$ cat config.mk
export PLATFORM = ihp-sg13g2
export DESIGN_NAME = de1_flash_writer
export DESIGN_NICKNAME = d
export VERILOG_FILES = /design/src/rtl/de1_flash_pkg.sv /design/src/rtl/flash_tick_gen.sv /design/src/rtl/de1_flash_writer.sv
export SDC_FILE = /design/constraint.sdc
export NUM_CORES = 1
export LEC_CHECK = 0
export BUFFER_PORTS_ARGS = -buffer_cell sg13g2_buf_4
export CORE_MARGIN = 20
export CORE_UTILIZATION = 45
export CTS_CLUSTER_SIZE = 6
export DETAILED_ROUTE_END_ITERATION = 10
export PLACE_DENSITY = 0.66
export SLEW_MARGIN = 5
export SYNTH_ARGS = -nofsm -noshare
export SYNTH_HDL_FRONTEND = slang
export SYNTH_SLANG_ARGS = --single-unit
$ cat constraint.sdc
create_clock -name clk -period 2.53 [get_ports clk]
set_input_delay 0.1265 -clock clk [delete_from_list [all_inputs] [get_ports clk]]
set_output_delay 0.1265 -clock clk [all_outputs]
set_load 0.05 [all_outputs]
$ cat src/rtl/de1_flash_pkg.sv
// Shared types and AMD-style command table for the DE1 byte-mode NOR flash writer.
package de1_flash_pkg;

    typedef enum logic [2:0] {S_RESET, S_IDLE, S_CMD, S_POLL, S_DONE, S_ABORT} state_t;
    typedef enum logic [1:0] {SETUP, PULSE, HOLD} phase_t;

    localparam logic [21:0] CMD_ADDR_AAA = 22'h000AAA;
    localparam logic [21:0] CMD_ADDR_555 = 22'h000555;
    localparam logic [7:0]  DATA_AA = 8'hAA;
    localparam logic [7:0]  DATA_55 = 8'h55;
    localparam logic [7:0]  DATA_A0 = 8'hA0;
    localparam logic [7:0]  DATA_80 = 8'h80;
    localparam logic [7:0]  DATA_30 = 8'h30;
    localparam logic [7:0]  DATA_F0 = 8'hF0;

    localparam int PROG_LEN  = 4;
    localparam int ERASE_LEN = 6;

    typedef struct packed {
        logic [21:0] addr;
        logic [7:0]  data;
    } bus_cmd_t;

    // Entry idx of the program or sector-erase sequence; the last entry targets the operand.
    function automatic bus_cmd_t cmd_entry(input logic is_erase, input logic [2:0] idx,
                                           input logic [21:0] tgt_addr, input logic [7:0] tgt_data);
        bus_cmd_t c;
        c.addr = CMD_ADDR_AAA;
        c.data = DATA_AA;
        if (is_erase) begin
            case (idx)
                3'd0: ;
                3'd1: begin c.addr = CMD_ADDR_555; c.data = DATA_55; end
                3'd2: begin c.addr = CMD_ADDR_AAA; c.data = DATA_80; end
                3'd3: begin c.addr = CMD_ADDR_AAA; c.data = DATA_AA; end
                3'd4: begin c.addr = CMD_ADDR_555; c.data = DATA_55; end
                default: begin c.addr = tgt_addr; c.data = DATA_30; end
            endcase
        end else begin
            case (idx)
                3'd0: ;
                3'd1: begin c.addr = CMD_ADDR_555; c.data = DATA_55; end
                3'd2: begin c.addr = CMD_ADDR_AAA; c.data = DATA_A0; end
                default: begin c.addr = tgt_addr; c.data = tgt_data; end
            endcase
        end
        return c;
    endfunction

endpackage

$ cat src/rtl/flash_tick_gen.sv
// Clock divider producing a one-clk tick every CLK_DIV clks; shared with the read controller.
module flash_tick_gen #(
    parameter int CLK_DIV = 5
) (
    input  logic clk,
    input  logic rst,
    output logic tick
);

    localparam int CW = (CLK_DIV > 1) ? $clog2(CLK_DIV) : 1;

    logic [CW-1:0] cnt;

    assign tick = (cnt == CW'(CLK_DIV - 1));

    always_ff @(posedge clk) begin
        if (rst) begin
            cnt <= '0;
        end else if (tick) begin
            cnt <= '0;
        end else begin
            cnt <= cnt + 1'b1;
        end
    end

endmodule

$ cat src/rtl/de1_flash_writer.sv
// Programs 16-bit words (two byte programs, low byte first) and erases 64 KB sectors
// on the DE1 NOR flash, with DQ7 data polling and DQ5 timeout detection.
module de1_flash_writer
    import de1_flash_pkg::*;
#(
    parameter int          CLK_DIV     = 5,
    parameter int          RESET_TICKS = 500,
    parameter logic [19:0] POLL_LIMIT  = 20'd1000000
) (
    input  logic        clk,
    input  logic        rst,
    input  logic        write_req,
    input  logic [20:0] write_addr,
    input  logic [15:0] write_data,
    input  logic        erase_req,
    input  logic [20:0] erase_addr,
    output logic        write_ready,
    output logic        busy,
    output logic        error,
    output logic [21:0] flash_a,
    output logic [7:0]  flash_d_out,
    input  logic [7:0]  flash_d_in,
    output logic        flash_d_oe,
    output logic        flash_we_n,
    output logic        flash_reset_n,
    output logic        flash_ce_n,
    output logic        flash_oe_n
);

    localparam int RT_W = $clog2(RESET_TICKS + 1);

    // Handshake: write_req/erase_req are accepted on any clk while busy=0 (erase wins a tie);
    // busy rises the next clk and stays high until the clk on which write_ready pulses.
    logic             tick;
    state_t           state;
    phase_t           phase;
    logic [2:0]       cmd_idx;
    logic             op_erase;
    logic             byte_sel;
    logic             dq5_seen;
    logic [20:0]      req_addr;
    logic [15:0]      req_data;
    logic [19:0]      poll_cnt;
    logic [RT_W-1:0]  rst_timer;

    logic [21:0] tgt_addr;
    logic [7:0]  tgt_data;
    logic        poll_exp;
    logic        last_cmd;
    logic [2:0]  next_idx;
    bus_cmd_t    next_cmd;
    bus_cmd_t    start_cmd;
    logic        unused_dq;

    flash_tick_gen #(.CLK_DIV(CLK_DIV)) u_tick (
        .clk  (clk),
        .rst  (rst),
        .tick (tick)
    );

    assign flash_ce_n = 1'b0;
    assign unused_dq  = ^{flash_d_in[6], flash_d_in[4:0]};

    always_comb begin
        tgt_addr  = op_erase ? {req_addr[20:15], 16'h0000} : {req_addr, byte_sel};
        tgt_data  = byte_sel ? req_data[15:8] : req_data[7:0];
        poll_exp  = op_erase ? 1'b1 : tgt_data[7];
        last_cmd  = op_erase ? (cmd_idx == 3'(ERASE_LEN - 1)) : (cmd_idx == 3'(PROG_LEN - 1));
        next_idx  = last_cmd ? 3'd0 : cmd_idx + 3'd1;
        next_cmd  = cmd_entry(op_erase, next_idx, tgt_addr, tgt_data);
        start_cmd = cmd_entry(op_erase, 3'd0, tgt_addr, tgt_data);
    end

    always_ff @(posedge clk) begin
        if (rst) begin
            state         <= S_RESET;
            phase         <= SETUP;
            cmd_idx       <= 3'd0;
            op_erase      <= 1'b0;
            byte_sel      <= 1'b0;
            dq5_seen      <= 1'b0;
            req_addr      <= '0;
            req_data      <= '0;
            poll_cnt      <= '0;
            rst_timer     <= '0;
            write_ready   <= 1'b0;
            busy          <= 1'b1;
            error         <= 1'b0;
            flash_a       <= '0;
            flash_d_out   <= '0;
            flash_d_oe    <= 1'b0;
            flash_we_n    <= 1'b1;
            flash_oe_n    <= 1'b1;
            flash_reset_n <= 1'b0;
        end else begin
            write_ready <= 1'b0;
            case (state)
                S_RESET: begin
                    if (rst_timer != RT_W'(RESET_TICKS)) rst_timer <= rst_timer + 1'b1;
                    if (rst_timer == RT_W'(RESET_TICKS - 1)) flash_reset_n <= 1'b1;
                    if (tick && flash_reset_n) begin
                        state <= S_IDLE;
                        busy  <= 1'b0;
                    end
                end
                S_IDLE: begin
                    if (!busy) begin
                        if (erase_req || write_req) begin
                            busy     <= 1'b1;
                            error    <= 1'b0;
                            op_erase <= erase_req;
                            req_addr <= erase_req ? erase_addr : write_addr;
                            req_data <= write_data;
                            byte_sel <= 1'b0;
                        end
                    end else if (tick) begin
                        state       <= S_CMD;
                        phase       <= SETUP;
                        cmd_idx     <= 3'd0;
                        flash_a     <= start_cmd.addr;
                        flash_d_out <= start_cmd.data;
                        flash_d_oe  <= 1'b1;
                        flash_we_n  <= 1'b1;
                        flash_oe_n  <= 1'b1;
                    end
                end
                S_CMD: if (tick) begin
                    case (phase)
                        SETUP: begin phase <= PULSE; flash_we_n <= 1'b0; end
                        PULSE: begin phase <= HOLD;  flash_we_n <= 1'b1; end
                        default: begin
                            if (last_cmd) begin
                                state      <= S_POLL;
                                flash_d_oe <= 1'b0;
                                flash_oe_n <= 1'b0;
                                flash_a    <= tgt_addr;
                                poll_cnt   <= '0;
                                dq5_seen   <= 1'b0;
                            end else begin
                                cmd_idx     <= next_idx;
                                phase       <= SETUP;
                                flash_a     <= next_cmd.addr;
                                flash_d_out <= next_cmd.data;
                            end
                        end
                    endcase
                end
                S_POLL: if (tick) begin
                    if (flash_d_in[7] == poll_exp) begin
                        flash_oe_n <= 1'b1;
                        if (!op_erase && !byte_sel) begin
                            byte_sel    <= 1'b1;
                            state       <= S_CMD;
                            phase       <= SETUP;
                            cmd_idx     <= 3'd0;
                            flash_a     <= start_cmd.addr;
                            flash_d_out <= start_cmd.data;
                            flash_d_oe  <= 1'b1;
                        end else begin
                            state <= S_DONE;
                        end
                    end else if (dq5_seen || (!flash_d_in[5] && poll_cnt >= POLL_LIMIT - 20'd1)) begin
                        // Reset-to-read command; the address is a don't-care.
                        state       <= S_ABORT;
                        phase       <= SETUP;
                        flash_a     <= CMD_ADDR_AAA;
                        flash_d_out <= DATA_F0;
                        flash_d_oe  <= 1'b1;
                        flash_oe_n  <= 1'b1;
                    end else begin
                        if (flash_d_in[5]) dq5_seen <= 1'b1;
                        poll_cnt <= (poll_cnt == '1) ? poll_cnt : poll_cnt + 20'd1;
                    end
                end
                S_DONE: if (tick) begin
                    state       <= S_IDLE;
                    busy        <= 1'b0;
                    write_ready <= 1'b1;
                end
                S_ABORT: if (tick) begin
                    case (phase)
                        SETUP: begin phase <= PULSE; flash_we_n <= 1'b0; end
                        PULSE: begin phase <= HOLD;  flash_we_n <= 1'b1; end
                        default: begin
                            flash_d_oe  <= 1'b0;
                            error       <= 1'b1;
                            write_ready <= 1'b1;
                            busy        <= 1'b0;
                            state       <= S_IDLE;
                        end
                    endcase
                end
                default: state <= S_RESET;
            endcase
        end
    end

endmodule

==> out/results.tsv, run 1 <==
metric	value	unit
holdBufCountCts	17	
pwr_density_cell	344.0	nW/um^2
start_util	46.52	%
ys_ff_latch	117	
drv_slew	0	
synth_comb_area_leader	simple AND/OR/NAND/NOR gates	
grt_pass1_vias	6218	
cts_resized	0	
ant_nets	0	
cts_tree	built	
wl_metal3	10890	um
worst_pin_slew	0.4522	ns
syn_inst	786	
crit_fanout	8	
dp_cells	1010	
crit_type	flip-flop to flip-flop	
clock.fmax	0.4953	GHz
cts_setup_buffers	0	
die_x	203.7	um
place_hpwl	18610	um
layout.nets	1148	
fp.dieH	203.7	um
startpoint_type	flip-flop	
clockBufferDepth	3	
ir_drop	0.005731	V
synth_compound_area_share	14.54	%
synth.top_cell.area_share	47.56	%
track_usage	7.858	%
grt-ovfl-total	0	
rr_startpoint	poll_cnt[4]	
ios	108	
rsz0062_at_grt	false	
ys_top_cells_by_count	117 x dfrbpq_1, 102 x nor2_1, 89 x nand2_1	
p_leak	712.2	nW
violations	max-fanout violations	
syn_area	12050	sq um
cts_root_buffer	buf_8	
fillers	1380	
status	complete, but fails checks	
cp-endpoint	flash_a[3]	
synthXorXnorAreaFrac	1.325	%
startpoint	poll_cnt[4]	
metal4WireLength	548	um
io_buffers	100	
wire_per_inst	22.34	um
grt_max_degree	17	
wl	24290	um
synth.most_common_cell	dfrbpq_1	
reg2reg_depth	10	
tapCellCount	0	
critPathRequiredTime	2.76	ns
viasPerCell	5.513	
synthTopCellsByArea	dfrbpq_1 48%, a21oi_1 6.2%, nor2_1 6.1%, nand2_1 5.4%, mux2_1 4.8%	
antenna_cells	0	
clkTransAtPathRegs	0.02	ns
die_area	41480	sq um
synthMuxAreaShare	4.817	%
hold_class	input port to flip-flop	
synth.largest_area_cell	dfrbpq_1	
r2r_end	flash_a[3]	
rows	42	
synthSimpleGateAreaFrac	25.73	%
drt_iter0_drc	247	
cts_sinks	117	
drv_fanout	1	
maxCapViolCount	0	
finClkSkew	0.005209	ns
worstHoldPathCells	4	
antenna_found_initial	0	
syn2layout_area_growth	33.60	%
finalCriticalPeriod	2.019	ns
gp_congestion	0.5251	
worst_setup_path_end_kind	flip-flop	
finalSetupViolCount	0	
hold_viol	0	
r2r_slack	0.51	ns
worstPathArrival	2.25	ns
synth-seq-area-share	47.56	%
post_dp_cell_area	14260	sq um
ys_types	36	
final_area	16100	sq um
final_cells	1087	
syn_avg_cell_area	15.33	sq um
clock_latency	0.37	ns
coreArea	25910	sq um
drc_errors	0	
ys.flop_type	dfrbpq_1	
vias	5993	
slew_headroom	81.97	%
drive_gt1_share	14.63	%
first_pass_iters	4	
metal2_length	12850	um
cts_buffers	49	
htreeDepth	5	
yosys_warnings	1	
fin_setup_tns	0	ns
grt_pass1_wl	38270	um
period_share	79.80	%
==> metrics by stage <==
step | hold slack, ns | setup WS (ns) | power [mW] | util, %
final | 0.02465 | 0.5111 | 5.539 | 62.15
after floorplan | 0.2323 | 0.9814 | 2.810 | -
after CTS | 0.003164 | 0.4930 | 5.569 | 62.15
after global placement | 0.2807 | 0.5380 | 2.917 | 55.04
after global routing | 0.02030 | 0.2585 | 5.717 | 62.15
after detailed placement | 0.2815 | 0.5114 | 2.919 | 55.04
==> registers in the layout (all words and copies together) (netlist names) <==
register       flops
req_addr          21
error              1
busy               1
op_erase           1
flash_we_n         1
cmd_idx            3
u_tick.cnt         3
byte_sel           1
flash_reset_n      1
flash_a           22
write_ready        1
req_data          16
phase              2
state              3
dq5_seen           1
flash_d_out        8
rst_timer          9
flash_oe_n         1
poll_cnt          20
flash_d_oe         1
==> critical path, cell delays in order (launching register included) <==
cell and delay [ns]:
dfrbpq_1 0.21, nand4_1 0.26, or2_1 0.17, a221oi_1 0.28, a21oi_1 0.13, a221oi_1 0.14, buf_1 0.18, buf_1 0.18
buf_1 0.18, nor2_1 0.06, nor3_1 0.09
==> area by class of cell <==
type	count	area, sq um	share of cell area (%)
inverters	26	141.5	0.8789
flip-flops and latches	117	5732	35.59
clock inverters	11	59.88	0.3718
multi-input cells	583	5594	34.74
clock buffers	49	1504	9.341
tie cells	118	856.4	5.318
repair buffers	183	2215	13.76
==> worst min-delay path by stage <==
| stage | end | from | slack [ns] |
|---|---|---|---|
| 2_1_floorplan | req_data[0] | write_data[0] | 0.23 |
| 3_3_place_gp | dq5_seen | dq5_seen | 0.28 |
| 3_5_place_dp | flash_a[16] | req_addr[15] | 0.28 |
| 4_1_cts | op_erase | write_req | 0.003 |
| 5_1_grt | op_erase | write_req | 0.02 |
| 6_report | op_erase | write_req | 0.02 |
==> logic make-up after synthesis <==
group,Yosys count
compound gates,177
xor+xnor,11
buf+inv,84
flops,117
mux,32
other cells,2
simple gates,363
==> metal layers <==
layer	part of all wire, %	GRT usage, %
Metal5	0	0
Metal4	2.3	0
Metal3	45	12.87
Metal2	53	19.25
==> placed cells by master (no fill, tap or decap), drive strengths merged <==
cell type    count
nor2           103
nand4           11
dlygate4sd3     17
buf            215
mux2            32
or2              4
dfrbpq         117
a221oi           9
nand2           89
nor2b           10
a22oi           11
a21oi           87
inv             37
nand3           31
a21o            14
tielo            1
tiehi          117
nor4             7
xor2             3
and4             6
or3              4
and3             9
xnor2            8
nand2b          15
and2            16
nand3b           5
nor3            53
o21ai           56
==> where the power goes <==
| part | internal, mW | total (mW) | switching, mW |
|---|---|---|---|
| registers | 2.56 | 2.59 | 0.0290 |
| logic | 0.161 | 0.330 | 0.169 |
| clock network | 1.88 | 2.62 | 0.736 |
| total | 4.60 | 5.54 | 0.933 |
No activity file was read; power rests on OpenSTA's default activity.
==> inputs of run 2 (changes only) <==
Settings changed: PLACE_DENSITY 0.66 to 0.69.
Clock period 2.53 ns to 1.8 ns, I/O delays scaled along.
==> out/results.tsv, run 2 (same netlist as run 1, synthesis figures left out) <==
metric	value	unit	change
drive_gt1_share	15.32	%	+0.69 points
clock.fmax	0.5937	GHz	+20%
place_hpwl	19190	um	+3.1%
die_area	41480	sq um	unchanged
p_leak	690.1	nW	-3.1%
top_register	flash_a		
start_util	46.52	%	unchanged
cts_tree	built		
crit_type	flip-flop to flip-flop		
critPathRequiredTime	2.04	ns	-0.72 ns
internal_power	6.499	mW	+41%
ios	108		unchanged
clkTransAtPathRegs	0.02	ns	about the same
switching_power	1.327	mW	+42%
clockBufferDepth	3		unchanged
track_usage	8.137	%	+0.28 points
io_buffers	100		unchanged
crit_fanout	5		-3
grt_pass1_wl	40010	um	+4.6%
final_area	16590	sq um	+3.0%
cts_root_buffer	buf_8		
maxCapViolCount	0		unchanged
drv_fanout	1		unchanged
cts_buffers	49		unchanged
htreeDepth	5		unchanged
power_frac_seq	46.4	%	-0.3 points
finalCriticalPeriod	1.684	ns	-0.3346 ns
hold_class	input port to flip-flop		
drv_slew	0		unchanged
ir_drop	0.007905	V	+38%
p_comb_share	6.5	%	+0.5 points
wl	25120	um	+3.4%
tapCellCount	0		unchanged
finalSetupViolCount	0		unchanged
hold_viol	0		unchanged
holdBufCountCts	28		+11
layout_common_cells	117 x dfrbpq_1, 117 x tiehi, 103 x buf_4		
antenna_found_initial	0		unchanged
fin_util	64.03	%	+1.9 points
grt-ovfl-total	0		unchanged
fin_setup_tns	0	ns	unchanged
hold_slack	0.01533	ns	-0.009319 ns
violations	max-fanout violations		
fp.dieH	203.7	um	unchanged
post_dp_cell_area	14540	sq um	+1.9%
vias	6235		+4.0%
rows	42		unchanged
syn2layout_area_growth	37.63	%	
grt_pass1_vias	6464		+4.0%
clock_latency	0.37	ns	about the same
status	complete, but fails checks		
period_share	93.57	%	+14 points
grt_max_degree	17		unchanged
viasPerCell	5.552		+0.70%
worst_pin_slew	0.3581	ns	-0.09403 ns
finClkSkew	0.005957	ns	+0.0007485 ns
layout.nets	1184		+3.1%
drc_errors	0		unchanged
slew_headroom	85.72	%	+3.8 points
pwr_density_cell	471.8	nW/um^2	+37%
cts_sinks	117		unchanged
worst_setup_path_end_kind	flip-flop		
first_pass_iters	5		+1
cp_slowest_cell	a22oi_1		
antenna_cells	0		unchanged
coreArea	25910	sq um	unchanged
path_buf_inv	1		-2
startpoint_type	flip-flop		
pwr-share-clk	47.1	%	-0.2 points
cp_top_family	simple AND/OR/NAND/NOR gates		
drt_iter0_drc	274		+11%
cts_resized	0		unchanged
wire_per_inst	22.37	um	+0.11%
metal2_length	13600	um	+5.9%
largest_reg_flops	22		unchanged
worstPathArrival	1.93	ns	-0.32 ns
metal4WireLength	551	um	+0.55%
path_cells	mux2_1, o21ai_1, nand4_1, a22oi_1, nor2b_1, buf_1, and3_1, nor3_1		
cts_setup_buffers	0		unchanged
rsz0062_at_grt	false		
gp_congestion	0.5181		-1.3%
slowest_delay	0.25	ns	-0.03 ns
wl_metal3	10960	um	+0.70%
swShare	16.95	%	+0.097 points
ant_nets	0		unchanged
die_x	203.7	um	unchanged
top_regs	flash_a x22, req_addr x21, poll_cnt x20		
==> run 2: worst paths after layout <==
| path | cells past startpoint | slack, ns | endpoint | start |
|---|---|---|---|---|
| setup / recovery | 8 | 0.12 | poll_cnt[11] | byte_sel |
| hold / removal | 4 | 0.02 | req_addr[2] | write_addr[2] |
| setup reg to reg | 8 | 0.12 | poll_cnt[11] | byte_sel |
| hold reg to reg | 2 | 0.28 | dq5_seen | dq5_seen |
==> run 2: layer usage <==
metal,global-route usage [%],up-vias,part of all wire [%]
Metal3,12.97,120,44
Metal5,0,-,0
Metal2,20.33,2756,54
Metal1,-,3359,-
Metal4,0.06353,0,2.2
==> run 2: layout make-up <==
cell class	count	area [sq um]
clock inverters	11	59.88
flip-flops and latches	117	5732
fillers	1346	9321
multi-input cells	583	5594
inverters	26	141.5
clock buffers	49	1504
repair buffers	219	2702
tie cells	118	856.4
==> run 2: metrics by stage <==
stage / cells / worst slack [ns] / power [mW]
after CTS: 1121 / 0.1466 / 7.849
after global routing: 1123 / 0.004077 / 8.059
after detailed placement: 1033 / 0.1522 / 4.117
after floorplan: 902 / 0.2514 / 3.950
final: 1123 / 0.1157 / 7.826
after global placement: 1033 / 0.1987 / 4.110
==> run 2: worst register-to-register path: cells and delay by family (launching register included) <==
kind	cells	stage delay, ns
AOI/OAI and AO/OA	2	0.42
muxes	1	0.21
buffers and inverters	1	0.16
and+or+nand+nor	4	0.59
DFF	1	0.18
==> run 2: power groups by stage <==
stage	clock network [mW]	logic, mW	registers [mW]
after CTS	3.72	0.499	3.63
after detailed placement	0	0.456	3.66
after global routing	3.86	0.559	3.64
after floorplan	0	0.280	3.67
after global placement	0	0.451	3.66
final	3.68	0.510	3.63
==> inputs of run 3 (changes only) <==
Settings changed: CELL_PAD_IN_SITES_DETAIL_PLACEMENT from default to 1, CELL_PAD_IN_SITES_GLOBAL_PLACEMENT from default to 2, CORE_UTILIZATION 45 to 34, PLACE_DENSITY 0.69 to default, PLACE_DENSITY_LB_ADDON from default to 0.1.
==> out/results.tsv, run 3 (same netlist as run 1, synthesis figures left out) <==
metric	value	unit	change
worstHoldPathCells	4		unchanged
top_register	flash_a		
hold_class	input port to flip-flop		
ant_nets	0		unchanged
violations	max-fanout violations		
clock.fmax	0.5972	GHz	+0.58%
worst_pin_slew	0.3806	ns	+0.02243 ns
pwr_density_cell	472.2	nW/um^2	about the same
fp.dieH	228.3	um	+12%
antenna_cells	0		unchanged
gp_congestion	0.5484		+5.8%
die_area	52110	sq um	+26%
startpoint_type	flip-flop		
status	complete, but fails checks		
cts_buffers	49		unchanged
path_cells	nor4_1, and2_1, a221oi_1, buf_2, buf_1, a21o_1, o21ai_1, buf_8, a22oi_1, nor2_1		
syn2layout_area_growth	38.70	%	
p_leak	1137	nW	+65%
wl_metal3	12710	um	+16%
grt_pass1_vias	6854		+6.0%
grt-ovfl-total	0		unchanged
wl	29650	um	+18%
fin_setup_tns	0	ns	unchanged
ir_drop	0.003135	V	-60%
drt_iter0_drc	244		-11%
cp_slowest_cell	o21ai_1		
coreArea	34760	sq um	+34%
reg2reg_depth	10		+2
start_util	34.67	%	-12 points
clockBufferDepth	3		unchanged
rows	49		+17%
metal4WireLength	317	um	-42%
vias	6385		+2.4%
clock_latency	0.37	ns	about the same
wire_per_inst	26.17	um	+17%
finalCriticalPeriod	1.675	ns	-0.009779 ns
drc_errors	0		unchanged
metal2_length	16620	um	+22%
track_usage	7.615	%	-0.52 points
tapCellCount	0		unchanged
ios	108		unchanged
period_share	93.03	%	-0.54 points
cts_sinks	117		unchanged
drv_fanout	1		unchanged
worst_setup_path_end_kind	flip-flop		
crit_fanout	8		+3
slew_headroom	84.82	%	-0.89 points
crit_type	flip-flop to flip-flop		
hold_slack	0.02280	ns	+0.007462 ns
finalSetupViolCount	0		unchanged
layout.nets	1194		+0.84%
maxCapViolCount	0		unchanged
cts_root_buffer	buf_8		
grt_pass1_wl	45970	um	+15%
top_regs	flash_a x22, req_addr x21, poll_cnt x20		
finClkSkew	0.005174	ns	-0.0007835 ns
place_hpwl	23120	um	+20%
largest_reg_flops	22		unchanged
antenna_found_initial	0		unchanged
cts_tree	built		
slowest_delay	0.27	ns	+0.02 ns
drv_slew	0		unchanged
layout_commonest_cell	tiehi		
fin_util	48.09	%	-16 points
drive_gt1_share	16.15	%	+0.84 points
clkTransAtPathRegs	0.02	ns	about the same
hold_viol	0		unchanged
first_pass_iters	5		unchanged
layout_common_cells	117 x tiehi, 113 x dfrbpq_1, 103 x buf_4		
io_buffers	100		unchanged
worstPathArrival	1.92	ns	about the same
htreeDepth	5		unchanged
die_x	228.3	um	+12%
critPathRequiredTime	2.04	ns	about the same
grt_max_degree	17		unchanged
viasPerCell	5.635		+1.5%
## run 3: where the power goes
part           switching, mW  internal (mW)  total, mW
sequential            0.0348           3.60       3.63
clock                   1.08           2.65       3.73
combinational          0.269          0.258      0.527
total                   1.39           6.50       7.89
## run 3: metrics by stage
step / total power [mW] / cell area, sq um / instances / setup slack (ns)
after detailed placement: 4.134 / 14520 / 1037 / 0.03837
after CTS: 7.932 / 16570 / 1127 / 0.02131
after floorplan: 3.950 / 12890 / 902 / 0.2514
after global routing: 8.139 / 16720 / 1133 / -0.00002753
final: 7.894 / 16720 / 1133 / 0.1254
after global placement: 4.118 / 14520 / 1037 / 0.1031
## run 3: routing by layer
layer	GRT usage (%)	part of all wire, %
Metal5	0	0
Metal4	0	1.1
Metal3	11.72	43
Metal2	19.61	56
## run 3: worst max-delay path, delay by kind of cell (launching register included)
family | cells | cell delay, ns
and+or+nand+nor | 3 | 0.42
buffers and inverters | 3 | 0.37
AOI/OAI and AO/OA | 4 | 0.56
DFF | 1 | 0.20
## run 3: layout make-up
class                   instances  area (sq um)
clock buffers                  49          1504
clock inverters                11         59.88
fillers                      2399         18040
inverters                      26         141.5
multi-input cells             583          5621
flip-flops and latches        117          5739
tie cells                     118         856.4
repair buffers                229          2796
## run 3: timing repair
action                                 in CTS  in global routing
setup buffers                               0                  6
hold buffers                               30                  2
resized for setup                           0                 16
setup endpoints to repair                   0                 39
endpoints found under the hold margin      25                  1
## run 3: path summary, 6_finish.rpt
path                                      from             end  slack [ns]
worst max-delay path              poll_cnt[10]  flash_d_out[2]        0.13
worst min-delay path            erase_addr[19]    req_addr[19]        0.02
worst max register to register    poll_cnt[10]  flash_d_out[2]        0.13
worst min register to register        dq5_seen        dq5_seen        0.28
